==> src/rtl/regfile_pkg.sv <==
// regfile_pkg: shared register-bank constants and types for the write scheduler
package regfile_pkg;

    localparam int XLEN           = 32;
    localparam int REG_ADDR_WIDTH = 5;
    localparam int REG_COUNT      = 32;
    localparam int ZERO_REG       = 0;

    typedef logic [REG_ADDR_WIDTH-1:0] reg_addr_t;
    typedef logic [XLEN-1:0]           reg_data_t;

endpackage

==> src/rtl/rr_arbiter.sv <==
// rr_arbiter: round-robin one-hot grant over req_valid with a rotating priority pointer
module rr_arbiter #(
    parameter int NUM_REQ = 2
) (
    input  logic               clock,
    input  logic               reset,
    input  logic [NUM_REQ-1:0] req_valid,
    output logic [NUM_REQ-1:0] grant
);

    localparam int PW = $clog2(NUM_REQ);

    logic [PW-1:0]      ptr;
    logic [PW-1:0]      gidx;
    logic [NUM_REQ-1:0] masked;
    logic [NUM_REQ-1:0] pick;
    logic [NUM_REQ-1:0] onehot;

    // Prefer requests at or above ptr; fall back to the lowest valid request to wrap around
    always_comb begin
        masked = '0;
        for (int i = 0; i < NUM_REQ; i++)
            masked[i] = req_valid[i] && (PW'(i) >= ptr);
        pick   = (|masked) ? masked : req_valid;
        onehot = '0;
        gidx   = '0;
        for (int i = NUM_REQ - 1; i >= 0; i--)
            if (pick[i]) begin
                onehot    = '0;
                onehot[i] = 1'b1;
                gidx      = PW'(i);
            end
        grant = reset ? onehot : '0;
    end

    // Pointer moves just past the winner after each transfer
    always_ff @(posedge clock or negedge reset)
        if (!reset)
            ptr <= '0;
        else if (|grant)
            ptr <= (gidx == PW'(NUM_REQ - 1)) ? '0 : gidx + PW'(1);

endmodule

==> src/rtl/regfile_write_scheduler.sv <==
// regfile_write_scheduler: round-robin sharing of the register bank write port; optional busy scoreboard under REGFILE_SCOREBOARD_EN
module regfile_write_scheduler
    import regfile_pkg::*;
#(
    parameter int NUM_REQ    = 2,
    parameter int DATA_WIDTH = XLEN,
    parameter int ADDR_WIDTH = REG_ADDR_WIDTH
) (
    input  logic                          clock,
    input  logic                          reset,
    input  logic [NUM_REQ-1:0]            req_valid,
    input  logic [NUM_REQ*ADDR_WIDTH-1:0] req_sel,
    input  logic [NUM_REQ*DATA_WIDTH-1:0] req_data,
    output logic [NUM_REQ-1:0]            req_ready,
    output logic                          rf_we,
    output logic [ADDR_WIDTH-1:0]         rf_sel_in,
    output logic [DATA_WIDTH-1:0]         rf_data_in,
    input  logic                          rsv_valid,
    input  logic [ADDR_WIDTH-1:0]         rsv_sel,
    input  logic                          flush,
    output logic [2**ADDR_WIDTH-1:0]      busy
);

    localparam int NREG = 2**ADDR_WIDTH;

    logic [NUM_REQ-1:0]    grant;
    logic                  fire;
    logic [ADDR_WIDTH-1:0] sel;
    logic [DATA_WIDTH-1:0] data;

    rr_arbiter #(.NUM_REQ(NUM_REQ)) u_arb (
        .clock     (clock),
        .reset     (reset),
        .req_valid (req_valid),
        .grant     (grant)
    );

    assign req_ready = grant;

    // Grant is one-hot, so OR-ing the gated slices selects the winner
    always_comb begin
        fire = |grant;
        sel  = '0;
        data = '0;
        for (int i = 0; i < NUM_REQ; i++) begin
            sel  = sel  | (grant[i] ? req_sel[i*ADDR_WIDTH +: ADDR_WIDTH]  : '0);
            data = data | (grant[i] ? req_data[i*DATA_WIDTH +: DATA_WIDTH] : '0);
        end
    end

    // Single write stage; x0 transfers are accepted but never enable the bank
    always_ff @(posedge clock or negedge reset)
        if (!reset) begin
            rf_we      <= 1'b0;
            rf_sel_in  <= '0;
            rf_data_in <= '0;
        end else begin
            rf_we <= fire && (sel != ADDR_WIDTH'(ZERO_REG));
            if (fire) begin
                rf_sel_in  <= sel;
                rf_data_in <= data;
            end
        end

`ifdef REGFILE_SCOREBOARD_EN
    logic [NREG-1:0] busy_q;

    // Release on the write cycle, reserve wins a same-edge collision, flush beats both
    always_ff @(posedge clock or negedge reset)
        if (!reset)
            busy_q <= '0;
        else if (flush)
            busy_q <= '0;
        else
            busy_q <= (busy_q & ~(rf_we ? NREG'(1) << rf_sel_in : '0))
                    | ((rsv_valid && rsv_sel != ADDR_WIDTH'(ZERO_REG)) ? NREG'(1) << rsv_sel : '0);

    assign busy = busy_q;
`else
    logic unused_rsv;
    assign unused_rsv = ^{rsv_valid, rsv_sel, flush};
    assign busy       = '0;
`endif

endmodule

==> config.mk <==
export PLATFORM = ihp-sg13g2
export DESIGN_NAME = regfile_write_scheduler
export DESIGN_NICKNAME = d
export VERILOG_FILES = /design/src/rtl/regfile_pkg.sv /design/src/rtl/rr_arbiter.sv /design/src/rtl/regfile_write_scheduler.sv
export SDC_FILE = /design/constraint.sdc
export NUM_CORES = 1
export LEC_CHECK = 0
export BUFFER_PORTS_ARGS = -buffer_cell sg13g2_buf_2
export CORE_MARGIN = 20
export CORE_UTILIZATION = 46
export CTS_CLUSTER_SIZE = 4
export DETAILED_ROUTE_END_ITERATION = 10
export HOLD_SLACK_MARGIN = 0.12
export PLACE_DENSITY = 0.87
export SLEW_MARGIN = 10
export SYNTH_ARGS = -nofsm -noshare
export SYNTH_HDL_FRONTEND = slang
export SYNTH_SLANG_ARGS = --single-unit
==> constraint.sdc <==
create_clock -name clock -period 1.74 [get_ports clock]
set_clock_uncertainty 0.15 [all_clocks]
set_input_delay 0.087 -clock clock [delete_from_list [all_inputs] [get_ports clock]]
set_output_delay 0.087 -clock clock [all_outputs]
set_load 0.02 [all_outputs]
# Word level (Yosys, flattened, before mapping)
# Index checks and enable logic that the tools add are counted.
totals:
  reg_bits: 39
  in_bits: 85
  out_inout_bits: 72
  elab_cells: 24
classes:
  add_sub_neg: 1
  magnitude_cmp: 1
  mux: 11
  bitwise_logic: 2
  reduce_logical: 5
ops:
  columns: ["operator", "count"]
  rows:
  - ["$mux W32", 2]
  - ["$or A32 B32 Y32", 1]
  - ["$mux W5", 2]
  - ["$mux W2", 3]
  - ["$or A5 B5 Y5", 1]
  - ["$reduce_bool A5 Y1", 1]
  - ["$mux W1", 4]
  - ["$reduce_or A2 Y1", 2]
  - ["$logic_and A1 B1 Y1", 2]
  - ["$add A1 B1 Y1 const B", 1]
  - ["$ge A1 B1 Y1 const A", 1]

# Longest topological paths before layout
# Gate-level depths: netlist (run 1).
logic_depth:
  word_depth: 10
  mapped_depth: 7
  depth_no_buf: 4

# By module
# A second synthesis (run 1) with hierarchy kept.
hier_totals:
  cells_unflattened: 208
  area_unflattened_um2: 3609.3
modules_own_cells:
  columns: ["module", "instances", "cells_per_inst", "area_per_inst_um2", "seq_area_each_um2"]
  rows:
  - ["regfile_write_scheduler", 1, 200, 3496.8, 1861.6]
  - ["rr_arbiter", 1, 8, 112.5, 49.0]

# Worst setup path after synthesis (run 1)
# Ideal clock, no wire load.
synth_timing:
  kind: "reg2reg"
  start: "reg u_arb.ptr"
  end: "reg rf_data_in[0]"
  setup_time_ns: 0.120
  arrival_time_ns: 0.711
  t_required_ns: 1.470
  slack_ns: 0.759
  path_stages_with_launch: 7
  path_buffers: 2
  period_less_slack_ns: 0.981
  path_cell_list: "dfrbpq_1 -> nand2b_2 -> and3_1 -> buf_8 -> buf_16 -> a22oi_1 -> nand2_1"
synth_between:
  elab_chain_cells: 8
  elab_cells_between_ends: 10
  classes_between: "1 x order compare; 5 x mux; 1 x bitwise; 3 x reduce/logical"
synth_lines:
  columns: ["element", "line_no", "rtl"]
  rows:
  - ["start: declaration", "rr_arbiter.sv:13", "logic [PW-1:0] ptr;"]
  - ["start signal: assignment", "rr_arbiter.sv:41", "ptr <= (gidx == PW'(NUM_REQ - 1)) ? '0 : gidx + PW'(1);"]
  - ["$ge A1 B1 Y1 *", "rr_arbiter.sv:23", "masked[i] = req_valid[i] && (PW'(i) >= ptr);"]
  - ["$logic_and A1 B1 Y1 *", "rr_arbiter.sv:23", null]
  - ["$reduce_or A2 Y1", "rr_arbiter.sv:24", "pick = (|masked) ? masked : req_valid;"]
  - ["$mux W1 *", "rr_arbiter.sv:24", null]
  - ["$mux W2 *", "rr_arbiter.sv:28", "if (pick[i]) begin"]
  - ["$mux W2 *", "rr_arbiter.sv:33", "grant = reset ? onehot : '0;"]
  - ["via req_ready[1]", "regfile_write_scheduler.sv:14", "output logic [NUM_REQ-1:0] req_ready,"]
  - ["$mux W32", "regfile_write_scheduler.sv:47", "data = data | (grant[i] ? req_data[i*DATA_WIDTH +: DATA_WIDTH] : '0);"]
  - ["$or A32 B32 Y32", "regfile_write_scheduler.sv:47", null]
  - ["end signal: assignment", "regfile_write_scheduler.sv:61", "rf_data_in <= data;"]
  - ["end: declaration", "regfile_write_scheduler.sv:17", "output logic [DATA_WIDTH-1:0] rf_data_in,"]
# The timed path passes the listed nets; every way through them passes the cells marked *.
# A chain may end at the register's enable or synchronous reset.

# Worst setup path after layout (run 1)
layout_timing:
  start: "in req_valid[0]"
  end: "reg rf_data_in[23]"
layout_between:
  elab_chain_cells: 7
  elab_cells_between_ends: 9
  classes_between: "5 x mux; 1 x bitwise; 3 x reduce/logical"
layout_lines:
  columns: ["element", "line_no", "rtl"]
  rows:
  - ["start: declaration", "regfile_write_scheduler.sv:11", "input logic [NUM_REQ-1:0] req_valid,"]
  - ["$logic_and A1 B1 Y1", "rr_arbiter.sv:23", null]
  - ["$reduce_or A2 Y1", "rr_arbiter.sv:24", null]
  - ["$mux W1 *", "rr_arbiter.sv:24", null]
  - ["$mux W2 *", "rr_arbiter.sv:28", null]
  - ["$mux W2 *", "rr_arbiter.sv:33", null]
  - ["$mux W32", "regfile_write_scheduler.sv:47", null]
  - ["$or A32 B32 Y32", "regfile_write_scheduler.sv:47", null]
# Every way passes the cells marked *; elsewhere a longest branch is shown, timed or not.

==> results of run 1 <==
## state kept, by name (all words and copies together) (netlist names)
signal,cells
u_arb.ptr,1
rf_data_in,32
rf_we,1
rf_sel_in,5
## cell families after synthesis
family | synth area share
AOI/OAI and AO/OA | 0.1372
buffers and inverters | 0.1462
DFF | 0.5363
other | 0.002037
and+or+nand+nor | 0.1783
## final cells by class
class,instances,area (µm²)
timing repair buffer,220,2575
sequential,39,1911
fill,240,1315
multi-input combinational,127,1125
tie,32,232.2
clock buffer,9,130.6
inverter,2,10.89
clock inverter,1,5.443
## metal layers
layer   vias to the layer above  track usage  wire length [µm]  share of wire
Metal1                     1125            -                 -              -
Metal2                     1090       0.2806              6378           0.48
Metal3                      132       0.1587              5761           0.43
Metal4                        0      0.01455              1113          0.084
Metal5                        -            0                 0              0
## cell usage after synthesis
cell             count  area share
sg13g2_buf_16        3       0.038
sg13g2_tielo         1      0.0020
sg13g2_a21o_1        3       0.011
sg13g2_nand3_1       6       0.015
sg13g2_inv_1         2      0.0031
sg13g2_a21oi_1       6       0.015
sg13g2_nand2_2       1      0.0031
sg13g2_and2_1        4       0.010
sg13g2_nand2_1      66        0.13
sg13g2_and3_1        2      0.0071
sg13g2_or4_1         1      0.0041
sg13g2_o21ai_1       3      0.0076
sg13g2_dfrbpq_1     39        0.54
sg13g2_buf_4         4       0.016
sg13g2_buf_2         4       0.010
sg13g2_nand2b_2      1      0.0041
sg13g2_buf_1        32       0.065
sg13g2_buf_8         2       0.013
sg13g2_a22oi_1      34        0.10
## worst max-delay path, delay by kind of cell
kind	cells	cell delay [ns]
AOI/OAI and AO/OA	1	0.07
and+or+nand+nor	3	0.34
buffers and inverters	5	1.15
## timing repair
item | in CTS | in global routing
hold buffers | 80 | 0
resized for setup | 0 | 5
hold endpoints to repair | 42 | 0
endpoints found under the setup margin | 0 | 13
## power by group through the flow
| stage | Sequential (mW) | Clock [mW] | Combinational (mW) |
|---|---|---|---|
| 2_1_floorplan | 1.51 | 0 | 0.183 |
| 3_3_place_gp | 1.43 | 0 | 0.438 |
| 3_5_place_dp | 1.43 | 0 | 0.447 |
| 4_1_cts | 1.42 | 0.394 | 0.583 |
| 5_1_grt | 1.43 | 0.432 | 0.659 |
| 6_report | 1.43 | 0.394 | 0.618 |
## worst max-delay path by stage
stage	end	from	slack, ns
final	rf_data_in[23]$_DFFE_PN0P_	req_valid[0]	0.05
after global routing	rf_data_in[23]$_DFFE_PN0P_	req_valid[0]	0.008
after CTS	rf_data_in[26]$_DFFE_PN0P_	req_valid[0]	0.06
after detailed placement	rf_data_in[26]$_DFFE_PN0P_	u_arb.ptr$_DFFE_PN0P_	0.50
after global placement	rf_data_in[3]$_DFFE_PN0P_	u_arb.ptr$_DFFE_PN0P_	0.51
after floorplan	rf_data_in[0]$_DFFE_PN0P_	u_arb.ptr$_DFFE_PN0P_	0.76
==> impl.org, run 1 <==
** Drt
- In this run the remaining antenna-violating nets after routing total 0.
- Drt total wl :: 13250 µm
- Number of remaining DRC errors :: 0
- After detailed routing, the average wire length per cell comes to between 30 and 40 µm.
- Vias per Instance :: 5.458
- Number of detailed-routing iterations run before antenna repair :: 4
- Initial DRC count :: 201
- The routed layout has between 2000 and 2500 vias.

** STA
- Hold is met by about 0.13 ns.
- Count of final max-slew check failures :: 0
- Final hold violation count :: 0
- In the final timing run, aggregate negative setup slack is 0 ns.
- Highest Clock Rate :: 591.2 MHz
- Pin slew with the least headroom to its limit :: 0.2213 ns
- The worst path meets setup with 0.04838 ns of slack.
- The max-fanout violation count was 0.
- The worst path in the final design needs a cycle of around 1.7 ns, including I/O delays and setup.
- Max-slew headroom at the worst pin :: 0.9117
- Endpoints failing setup :: 0
- Unrepaired setup endpoints after global routing :: false
- In the finished design, the share of the clock period the worst path needs comes to 0.9722.

** Die
- Area of the die :: 16390 µm²
- Top-level I/O count :: 157
- For this configuration, the core starts out at a cell density of 0.4878.
- Die extent in y :: 128.0 µm
- After floorplanning, the core was sized to cover roughly 7300 µm².
- Tap insertion was completed with 0 tapcells.
- Row generation in the floorplan step produced 22 rows.
- The die is 128.0 µm wide.

** Synthesis
- In this run the cell area of the synthesized design comes to 3563 µm².
- Proportion of synthesized chip area in sequential cells :: 0.5363
- For this run, the number of Yosys warnings is 1.
- After synthesis the netlist holds a flip-flop and latch count of 39.
- The cell count after synthesis came out at 214.
- Counting distinct cell types in the post-synthesis netlist gives 19.
- Average size of a mapped cell :: 16.65 µm²

** Clock tree
- Master cell of the clock root buffer :: sg13g2_buf_4
- Clock sink count :: 39
- Max H-tree Level :: 3
- The number of clock buffers added by TritonCTS is 9.
- No sink is reached through more buffers than the 2 on the longest clock path.
- Buffers added to address setup during post-CTS repair amount to 0.
- Clock latency at the later pin of the worst-skew pair :: 0.22 ns
- TritonCTS built the clock tree.
- Register clock-pin slew on the reported worst setup and hold paths :: 0.04 ns

** Placement
- Placed cell areas :: 4545 µm²
- OpenSTA, run right after detailed placement, puts the worst setup slack at 0.5006 ns.
- At the end of routability-driven placement, the weighted congestion stood at ~0.57.
- During placement, the flow inserted port buffers numbering roughly 120.
- The wire-length estimate of the detail-placed layout is 7937 µm.
- Once placement completed, the tool counted placed cells totaling 340.

** Power
- Power density normalized to cell area :: 407.3 nW/µm²
- Part of the total power dissipated in combinational logic :: 0.254
- For this design the static power due to leakage is 151.3 nW.
- Net switching power figure :: 0.5654 mW
- Internal power summed over all cells :: 1.874 mW
- Of the total power, registers draw 0.585.
- Of the total power, the share spent switching nets is 0.2318.
- IR Drop Worst-Case VDD :: 0.003541 V
- Overall power :: between 2 and 2.5 mW
- Clk pwr share :: 0.162

** Min path
- The path with the worst hold slack has its endpoint at rf_data_in[27]$_DFFE_PN0P_.
- Min-Delay Path Class :: reg2reg
- Worst Min Path Start :: rf_data_in[27]$_DFFE_PN0P_
- Counting instances, the worst hold path has a depth of 2.

** Global routing
- GRT Overall Usage :: 0.1092
- Entering global routing, the biggest net connects 9 pins.
- First-pass GRT wire length :: 18750 µm
- Number of antenna violations at the first check in global routing :: 0
- The via count of the first global-routing pass is 2398.
- For this run the aggregate overflow at the end of global routing stands at 0.

** Finish
- The finished layout holds 430 standard cells, fillers aside.
- After routing the design area is between 5000 and 6000 µm².
- For this run, the share of the core covered by cells in the final layout is 0.8199.
- Antenna Diode Count :: 0
- The library cell used most frequently in the layout, excluding fill and tap cells, is sg13g2_buf_2.
- In the final layout, the share of cells above drive strength 1 is 0.3186.
- Highest-count cells in the layout ignoring fill and taps :: 122 x sg13g2_buf_2, 79 x sg13g2_dlygate4sd3_1, 66 x sg13g2_nand2_1, 39 x sg13g2_dfrbpq_1, 34 x sg13g2_a22oi_1
- For this run, the post-layout net count is just over 500.
- Area growth from synthesis to layout :: 68.08%

** Critical path
- Setup slack on the worst reg-to-reg path comes out at 0.11 ns.
- STA classifies the critical path endpoint as a flop.
- In this run the critical register-to-register path is captured at rf_sel_in[4]$_DFFE_PN0P_.
- Reg2Reg Launch Point :: u_arb.ptr$_DFFE_PN0P_
- Required arrival time at the worst endpoint :: 1.69 ns
- Largest fanout on the critical path :: 8
- The largest single stage delay on the critical path is 0.41 ns.
- The number of cells on the worst reg-to-reg path is 6.
- Startpoint types :: input port
- The critical path is of the in2reg type.
- Data on the critical path arrives at its endpoint at 1.64 ns.
- Cell with the biggest individual delay on the critical path :: sg13g2_dlygate4sd3_1
- Cells along the critical path :: dlygate4sd3_1, buf_2, nand2b_2, and3_2, buf_2, buf_8, a22oi_1, dlygate4sd3_1, nand2_1

** Outcome
- The run finished with clean final reports.

** Flow run
- Number of violations of the max-capacitance limit :: 0
Note: power is estimated with default switching activity, not from simulation.
==> run 2, diff against run 1 <==
--- a/config.mk
+++ b/config.mk
@@ -5,13 +5,14 @@
 export SDC_FILE = /design/constraint.sdc
 export NUM_CORES = 1
 export LEC_CHECK = 0
+export ABC_AREA = 1
 export BUFFER_PORTS_ARGS = -buffer_cell sg13g2_buf_2
 export CORE_MARGIN = 20
 export CORE_UTILIZATION = 46
 export CTS_CLUSTER_SIZE = 4
 export DETAILED_ROUTE_END_ITERATION = 10
 export HOLD_SLACK_MARGIN = 0.12
-export PLACE_DENSITY = 0.87
+export PLACE_DENSITY = 0.88
 export SLEW_MARGIN = 10
 export SYNTH_ARGS = -nofsm -noshare
 export SYNTH_HDL_FRONTEND = slang
==> impl.org, run 2 <==
** Outcome
- The run finished with clean final reports.

** Global routing
- The sum of overflow across all layers after global routing is 0 (unchanged).
- Via count of the first global-routing pass :: 2486 (+3.7%)
- GRT Overall Usage :: 0.1223 (+0.01310)
- Number of antenna violations at the first check in global routing :: 0 (unchanged)
- First-pass GRT wire length :: 20560 µm (+9.7%)
- The largest net degree at the start of global routing came to 9 (unchanged).

** Finish
- Area growth from synthesis to layout :: 72.67%
- Fin cells :: 433 (+0.70%)
- The antenna diode count was 0 (unchanged).
- In the final layout, the registers with the most flip-flops are rf_data_in (32), rf_sel_in (5).
- Most common cell after layout, fill and taps aside :: sg13g2_buf_2
- Max reg flops :: 32 (unchanged)
- Fin nets :: 519 (+0.58%)
- Fraction of layout instances using a drive strength above 1 :: 0.3187 (about the same)
- Ranked by flip-flop count, first place goes to rf_data_in.
- In the layout the commonest cells are 121 x sg13g2_buf_2, 78 x sg13g2_dlygate4sd3_1, 39 x sg13g2_dfrbpq_1, 35 x sg13g2_inv_1, 33 x sg13g2_o21ai_1.
- The number of inserted filler cells in the final layout came to 216 (-10%).

** STA
- The total of endpoints with negative setup slack in the final report came to 0 (unchanged).
- Pin slew with the least headroom to its limit :: 0.2473 ns (+0.02602 ns)
- Setup TNS :: 0 ns (unchanged)
- Hold Slack :: 0.1511 ns (+0.01746 ns)
- Final worst slack :: 0.06833 ns (+0.01995 ns)
- The total count of max-transition violations in the final report came to 0 (unchanged).
- Post-layout minimum cycle time :: 1.672 ns (-0.01995 ns)
- The max-fanout violation count came to 0 (unchanged).
- Max-slew headroom at the worst pin :: 0.9014 (-0.01038)
- Unrepaired setup endpoints after global routing :: false
- The count of final hold-check violations came to 0 (unchanged).
- The timing-limited maximum frequency came to 598.2 MHz (+1.2%).
- Post-route clock period utilization :: 0.9607 (-0.01146)

** Clock tree
- Register clock-pin slew on the reported worst setup and hold paths :: 0.04 ns (about the same)
- TritonCTS built the clock tree.
- The depth of the CTS H-tree was 3 (unchanged).
- Master cell of the clock root buffer :: sg13g2_buf_4
- CTS Buffer Depth :: 2 (unchanged)
- The number of CTS-inserted buffers came to 9 (unchanged).
- The number of clock sinks was 39 (unchanged).
- Clock latency at the later pin of the worst-skew pair :: 0.22 ns (about the same)

** Drt
- The first-pass detailed-route iteration total is 4 (unchanged).
- Routed WL per cell :: 33.51 µm (+8.7%)
- The mean number of vias per cell was 5.871 (+7.6%).
- The starting DRC count in detailed routing is 253 (+26%).
- Routed vias :: 2542 (+8.3%)
- Metal4 WL post-DR :: 1063 µm (-4.5%)
- The sum of routed wire segments on Metal2 came to 7272 µm (+14%).
- The number of nets with antenna violations after routing was 0 (unchanged).
- The detailed router used layers up to and including Metal5.
- Metal3 routed wirelength :: 6167 µm (+7.0%)
- Number of remaining DRC errors :: 0 (unchanged)
- The final wirelength was 14510 µm (+9.5%).

** Synthesis
- The average footprint of a synthesized cell came to 16.06 µm² (-3.6%).
- The synthesized flop and latch total is 39 (unchanged).
- The area share of the leading cell type in the synthesized netlist came to 0.5535 (+0.01719).
- Synth Instances :: 215 (+0.47%)
- sg13g2_dfrbpq_1 is the most common cell in the netlist.
- The portion of the post-synthesis area used by sequential elements is 0.5535 (+0.01719).
- Netlist area before placement :: 3453 µm² (-3.1%)
- The commonest cells after synthesis are 39 x sg13g2_dfrbpq_1, 35 x sg13g2_buf_1, 34 x sg13g2_inv_1, 33 x sg13g2_o21ai_1, 32 x sg13g2_a22oi_1.
- Yosys synthesis warning count :: 1 (unchanged)
- After synthesis, the cell types taking the most area are sg13g2_dfrbpq_1 55%, sg13g2_a22oi_1 10%, sg13g2_o21ai_1 8.7%.
- Post-synthesis cell type count :: 20 (+1)
- The most used flip-flop cell after synthesis is sg13g2_dfrbpq_1.
- The synthesized design spends more area on one cell type than any other, namely sg13g2_dfrbpq_1.

** Critical path
- Walking the worst path, the cells encountered are dlygate4sd3_1, buf_2, nand2_2, nor2b_2, buf_1, a22oi_1, dlygate4sd3_1, o21ai_1.
- Worst reg-to-reg path cell count :: 7 (+1)
- Required arrival time at the worst endpoint :: 1.68 ns (about the same)
- The worst setup path is of the in2reg kind.
- Cell with the biggest individual delay on the critical path :: sg13g2_dlygate4sd3_1
- Crit path capture type :: flop
- Largest fanout on the critical path :: 6 (-2)
- Maximum single-stage delay on the critical path :: 0.42 ns (about the same)
- The arrival time of the worst setup path was 1.61 ns (-0.03 ns).
- The sum of buffers and inverters on the critical path was 4 (-1).
- The worst setup path is launched from an input port.
- The number of cells on the critical path was 8 (-1).
- Worst path top cell family by delay :: buffers and inverters
- The cell that appears most often on the critical path is sg13g2_dlygate4sd3_1.

** Die
- Placement Rows :: 22 (unchanged)
- The placeable core region was 7185 µm² (-1.6%).
- The die area was 16040 µm² (-2.1%).
- The tap cell instance count came to 0 (unchanged).
- Die boundary width :: 126.6 µm (-1.1%)
- The effective utilization at floorplan was 0.4806 (-0.007274).
- The number of top-level pins came to 157 (unchanged).
- The height of the chip was 126.6 µm (-1.1%).

** Min path
- Min-Delay Path Class :: reg2reg
- Hold Path Cell Cnt :: 2 (unchanged)

** Placement
- Cell Count Post-Placement :: 343 (+0.88%)
- Global placer's final weighted congestion :: 0.5718 (about the same)
- The worst setup slack after placement was 0.3517 ns (-0.1489 ns).
- DP HPWL :: 7875 µm (-0.78%)
- Number of port buffers :: 117 (unchanged)

** Power
- Static Leak :: 147.9 nW (-2.3%)
- The worst voltage drop across the vdd grid is 0.004475 V (+26%).
- The power density relative to cell area was 428.0 nW/µm² (+5.1%).

** Flow run
- Number of violations of the max-capacitance limit :: 0 (unchanged)
[run 2: cell families after synthesis]
kind of cell	count (synthesis)	synth area share
other	1	0.002103
buffers and inverters	77	0.1677
DFF	39	0.5535
AOI/OAI and AO/OA	68	0.1978
and+or+nand+nor	30	0.07885
[run 2: cell type report]
type | instances | area, µm² | area share
tie cells | 32 | 232.2 | 0.03895
repair buffers | 219 | 2524 | 0.4233
multi-input cells | 98 | 956.2 | 0.1604
flip-flops and latches | 39 | 1911 | 0.3204
clock buffers | 9 | 130.6 | 0.02191
clock inverters | 1 | 5.443 | 0.0009130
inverters | 35 | 203.2 | 0.03408
[run 2: where the power goes]
part | internal, mW | switching [mW]
Combinational | 0.303 | 0.372
Sequential | 1.41 | 0.0640
Clock | 0.192 | 0.213
[run 2: path summary, 6_finish.rpt]
check	startpoint	endpoint	slack, ns
max	req_valid[0]	rf_data_in[21]$_DFFE_PN0P_	0.07
min reg2reg	rf_sel_in[2]$_DFFE_PN0P_	rf_sel_in[2]$_DFFE_PN0P_	0.15
max reg2reg	u_arb.ptr$_DFFE_PN0P_	rf_data_in[5]$_DFFE_PN0P_	0.10
max in group asynchronous	reset	rf_sel_in[3]$_DFFE_PN0P_	0.55
min in group asynchronous	reset	rf_data_in[31]$_DFFE_PN0P_	0.20
min	rf_sel_in[2]$_DFFE_PN0P_	rf_sel_in[2]$_DFFE_PN0P_	0.15
[run 2: routing by layer]
layer	global-route usage	vias up
Metal2	0.3237	1247
Metal4	0.006855	2
Metal3	0.1785	163
Metal5	0	-
Metal1	-	1130
[run 2: repair_timing]
action,4_1_cts,5_1_grt
hold endpoints to repair,45,0
gates resized for setup,0,5
hold buffers,78,0
setup buffers,0,3
endpoints found under the setup margin,0,24
[run 2: worst reg2reg max path, delay by kind of cell (launching register included)]
kind,cells,stage delay (ns)
buffers and inverters,3,0.72
DFF,1,0.20
AOI/OAI and AO/OA,3,0.32
and+or+nand+nor,1,0.10
[run 2: stage by stage]
step	utilization	total power [mW]	cell area [µm²]
floorplan	-	1.744	3678
global placement	0.6295	1.954	4523
detailed placement	0.6295	1.966	4523
CTS	0.8258	2.466	5933
global route	0.8298	2.638	5962
finish	0.8298	2.552	5962
==> run 3, diff against run 2 <==
--- a/config.mk
+++ b/config.mk
@@ -8,11 +8,13 @@
 export ABC_AREA = 1
 export BUFFER_PORTS_ARGS = -buffer_cell sg13g2_buf_2
 export CORE_MARGIN = 20
-export CORE_UTILIZATION = 46
+export CORE_UTILIZATION = 47
+export CTS_BUF_LIST = sg13g2_buf_4 sg13g2_buf_8
 export CTS_CLUSTER_SIZE = 4
 export DETAILED_ROUTE_END_ITERATION = 10
 export HOLD_SLACK_MARGIN = 0.12
-export PLACE_DENSITY = 0.88
+export PLACE_DENSITY = 0.9
+export SKIP_CTS_REPAIR_TIMING = 1
 export SLEW_MARGIN = 10
 export SYNTH_ARGS = -nofsm -noshare
 export SYNTH_HDL_FRONTEND = slang
==> impl.org, run 3 (synthesis results as in run 2) <==
** Outcome
- Run status :: completed

** Die
- The effective utilization at floorplan was 0.5091 (+0.02854).
- Die boundary width :: 125.7 µm (-0.73%)
- Area of the die :: 15800 µm² (-1.5%)
- Placement Rows :: 21 (-4.5%)
- The number of top-level pins is 157 (unchanged).
- The tap cell instance count was 0 (unchanged).
- The height of the chip is 125.7 µm (-0.73%).
- Area of the placeable core :: 6782 µm² (-5.6%)

** Finish
- Counting flops per register, the top entry is rf_data_in.
- Fraction of layout instances using a drive strength above 1 :: 0.3208 (+0.002136)
- The largest registers in the layout are rf_data_in (32), rf_sel_in (5).
- Filler cell count :: 197 (-8.8%)
- Max reg flops :: 32 (unchanged)
- Highest-count cells in the layout ignoring fill and taps :: 121 x sg13g2_buf_2, 75 x sg13g2_dlygate4sd3_1, 39 x sg13g2_dfrbpq_1, 35 x sg13g2_inv_1, 33 x sg13g2_o21ai_1
- The non-filler instance count after layout was 427 (-1.4%).
- The post-layout net count is 513 (-1.2%).
- Antenna Diode Count :: 0 (unchanged)
- Relative to the synthesized area, the layout overhead comes to 70.42%.
- The library cell used most frequently in the layout, excluding fill and tap cells, is sg13g2_buf_2.

** Global routing
- The global-route wire length before repair was 13320 µm (-35%).
- Number of antenna violations at the first check in global routing :: 0 (unchanged)
- The largest net degree at the start of global routing is 9 (unchanged).
- Remaining global-route overflow :: 0 (unchanged)
- GRT Overall Usage :: 0.07982 (-0.04250)
- Via count of the first global-routing pass :: 1921 (-23%)

** Clock tree
- The tree is rooted in a sg13g2_buf_4.
- TritonCTS built the clock tree.
- TritonCTS buffer count :: 9 (unchanged)
- Clock latency at the later pin of the worst-skew pair :: 0.22 ns (about the same)
- The clock transition at the register clock pins on the worst setup and hold paths after CTS was 0.04 ns (about the same).
- The depth of the CTS H-tree came to 3 (unchanged).
- The deepest clock path buffer count was 2 (unchanged).
- Clock sink count :: 39 (unchanged)

** Critical path
- Traced cell by cell, the critical path runs through nand2_2, a21oi_2, buf_2, buf_1, a22oi_1, dlygate4sd3_1, o21ai_1.
- Maximum single-stage delay on the critical path :: 0.40 ns (-0.02 ns)
- The required time at the worst-slack endpoint is 1.68 ns (about the same).
- Cell with the biggest individual delay on the critical path :: sg13g2_dlygate4sd3_1
- Largest fanout on the critical path :: 8 (+2)
- The arrival time of the worst setup path was 1.60 ns (about the same).
- Startpoint types :: flop
- Class of the most critical setup path :: reg2reg
- The worst setup path is captured at a flop.

** Drt
- The per-cell routed wire length is 32.26 µm (-3.7%).
- Number of remaining DRC errors :: 0 (unchanged)
- Metal4 WL post-DR :: 1027 µm (-3.4%)
- The number of nets with antenna violations after routing came to 0 (unchanged).
- Number of detailed-routing iterations run before antenna repair :: 4 (unchanged)
- Initial DRC count :: 179 (-29%)
- Routed vias :: 2412 (-5.1%)
- Drt total wl :: 13780 µm (-5.1%)
- The sum of routed wire segments on Metal2 was 6503 µm (-11%).
- The mean number of vias per cell came to 5.649 (-3.8%).
- Metal3 routed wirelength :: 6211 µm (+0.71%)

** Power
- The leakage power figure came to 125.6 nW (-15%).
- Overall power :: 2.516 mW (-1.4%)
- The power density relative to cell area came to 427.7 nW/µm² (about the same).
- IR Drop Worst-Case VDD :: 0.002662 V (-41%)

** STA
- The worst slew margin relative to its limit came to 0.9061 (+0.004776).
- The measured slew at the worst slew-check pin is 0.2354 ns (-0.01198 ns).
- Highest Clock Rate :: 602.0 MHz (+0.63%)
- The setup TNS after final layout is 0 ns (unchanged).
- The final worst-path cycle share is 0.9547 (-0.005983).
- Endpoints failing setup :: 0 (unchanged)
- Count of final max-slew check failures :: 0 (unchanged)
- The max-fanout violation count was 0 (unchanged).
- Final hold violation count :: 0 (unchanged)
- Post-layout minimum cycle time :: 1.661 ns (-0.01041 ns)

** Placement
- Number of port buffers :: 117 (unchanged)
- The total placed cells including tap cells came to 342 (-0.29%).
- The detailed placement HPWL is 8142 µm (+3.4%).
- The final RePlAce weighted congestion came to 0.5995 (+4.8%).

** Min path
- The path class of the tightest hold or removal check is in2reg.

** Flow run
- Number of violations of the max-capacitance limit :: 0 (unchanged)
## run 3: changes by cell type in the layout (fill, tap and decap cells not counted)
cell / previous run / this run
sg13g2_buf_1: 19 / 17
sg13g2_buf_4: 10 / 9
sg13g2_dlygate4sd3_1: 78 / 75
## run 3: cell type report
cell class,instances,area [µm²],share of cell area
inverters,35,203.2,0.03454
multi-input cells,98,956.2,0.1625
flip-flops and latches,39,1911,0.3247
tie cells,32,232.2,0.03947
clock buffers,9,130.6,0.02220
repair buffers,213,2446,0.4157
clock inverters,1,5.443,0.0009251
## run 3: path summary, 6_finish.rpt
path | from | to | slack, ns | cells past startpoint
worst max-delay path | u_arb.ptr$_DFFE_PN0P_ | rf_data_in[21]$_DFFE_PN0P_ | 0.08 | 7
worst min-delay path | req_valid[1] | rf_data_in[30]$_DFFE_PN0P_ | 0.12 | 5
worst max register to register | u_arb.ptr$_DFFE_PN0P_ | rf_data_in[21]$_DFFE_PN0P_ | 0.08 | 7
worst min register to register | rf_data_in[24]$_DFFE_PN0P_ | rf_data_in[24]$_DFFE_PN0P_ | 0.15 | 2
max in group asynchronous | reset | rf_data_in[31]$_DFFE_PN0P_ | 0.54 | 5
min in group asynchronous | reset | rf_data_in[23]$_DFFE_PN0P_ | 0.16 | 2
## run 3: through the flow
step | cell area (µm²) | hold slack (ns) | utilization | setup WS, ns
6_report | 5884 | 0.1226 | 0.8676 | 0.07874
5_1_grt | 5884 | 0.1308 | 0.8676 | -0.03416
4_1_cts | 4659 | -0.1007 | 0.6870 | 0.2750
3_5_place_dp | 4523 | 0.1376 | 0.6669 | 0.2937
3_3_place_gp | 4523 | 0.1313 | 0.6669 | 0.3348
2_1_floorplan | 3678 | 0.03401 | - | 0.7037
## run 3: critical path: cells and delay by family (launching register included)
kind | cells | cell delay [ns]
flip-flops | 1 | 0.20
AND/OR/NAND/NOR | 1 | 0.10
AO/OA/AOI/OAI | 3 | 0.33
buffers and inverters | 3 | 0.75
## run 3: layer usage
layer | vias up | track usage | part of all wire
Metal5 | - | 0 | 0.0025
Metal4 | 6 | 0 | 0.075
Metal3 | 147 | 0.1540 | 0.45
Metal2 | 1139 | 0.1657 | 0.47
Metal1 | 1120 | - | -
## run 3: power by group
group / internal (mW) / switching (mW)
Sequential: 1.41 / 0.0608
Combinational: 0.292 / 0.359
Clock: 0.191 / 0.205
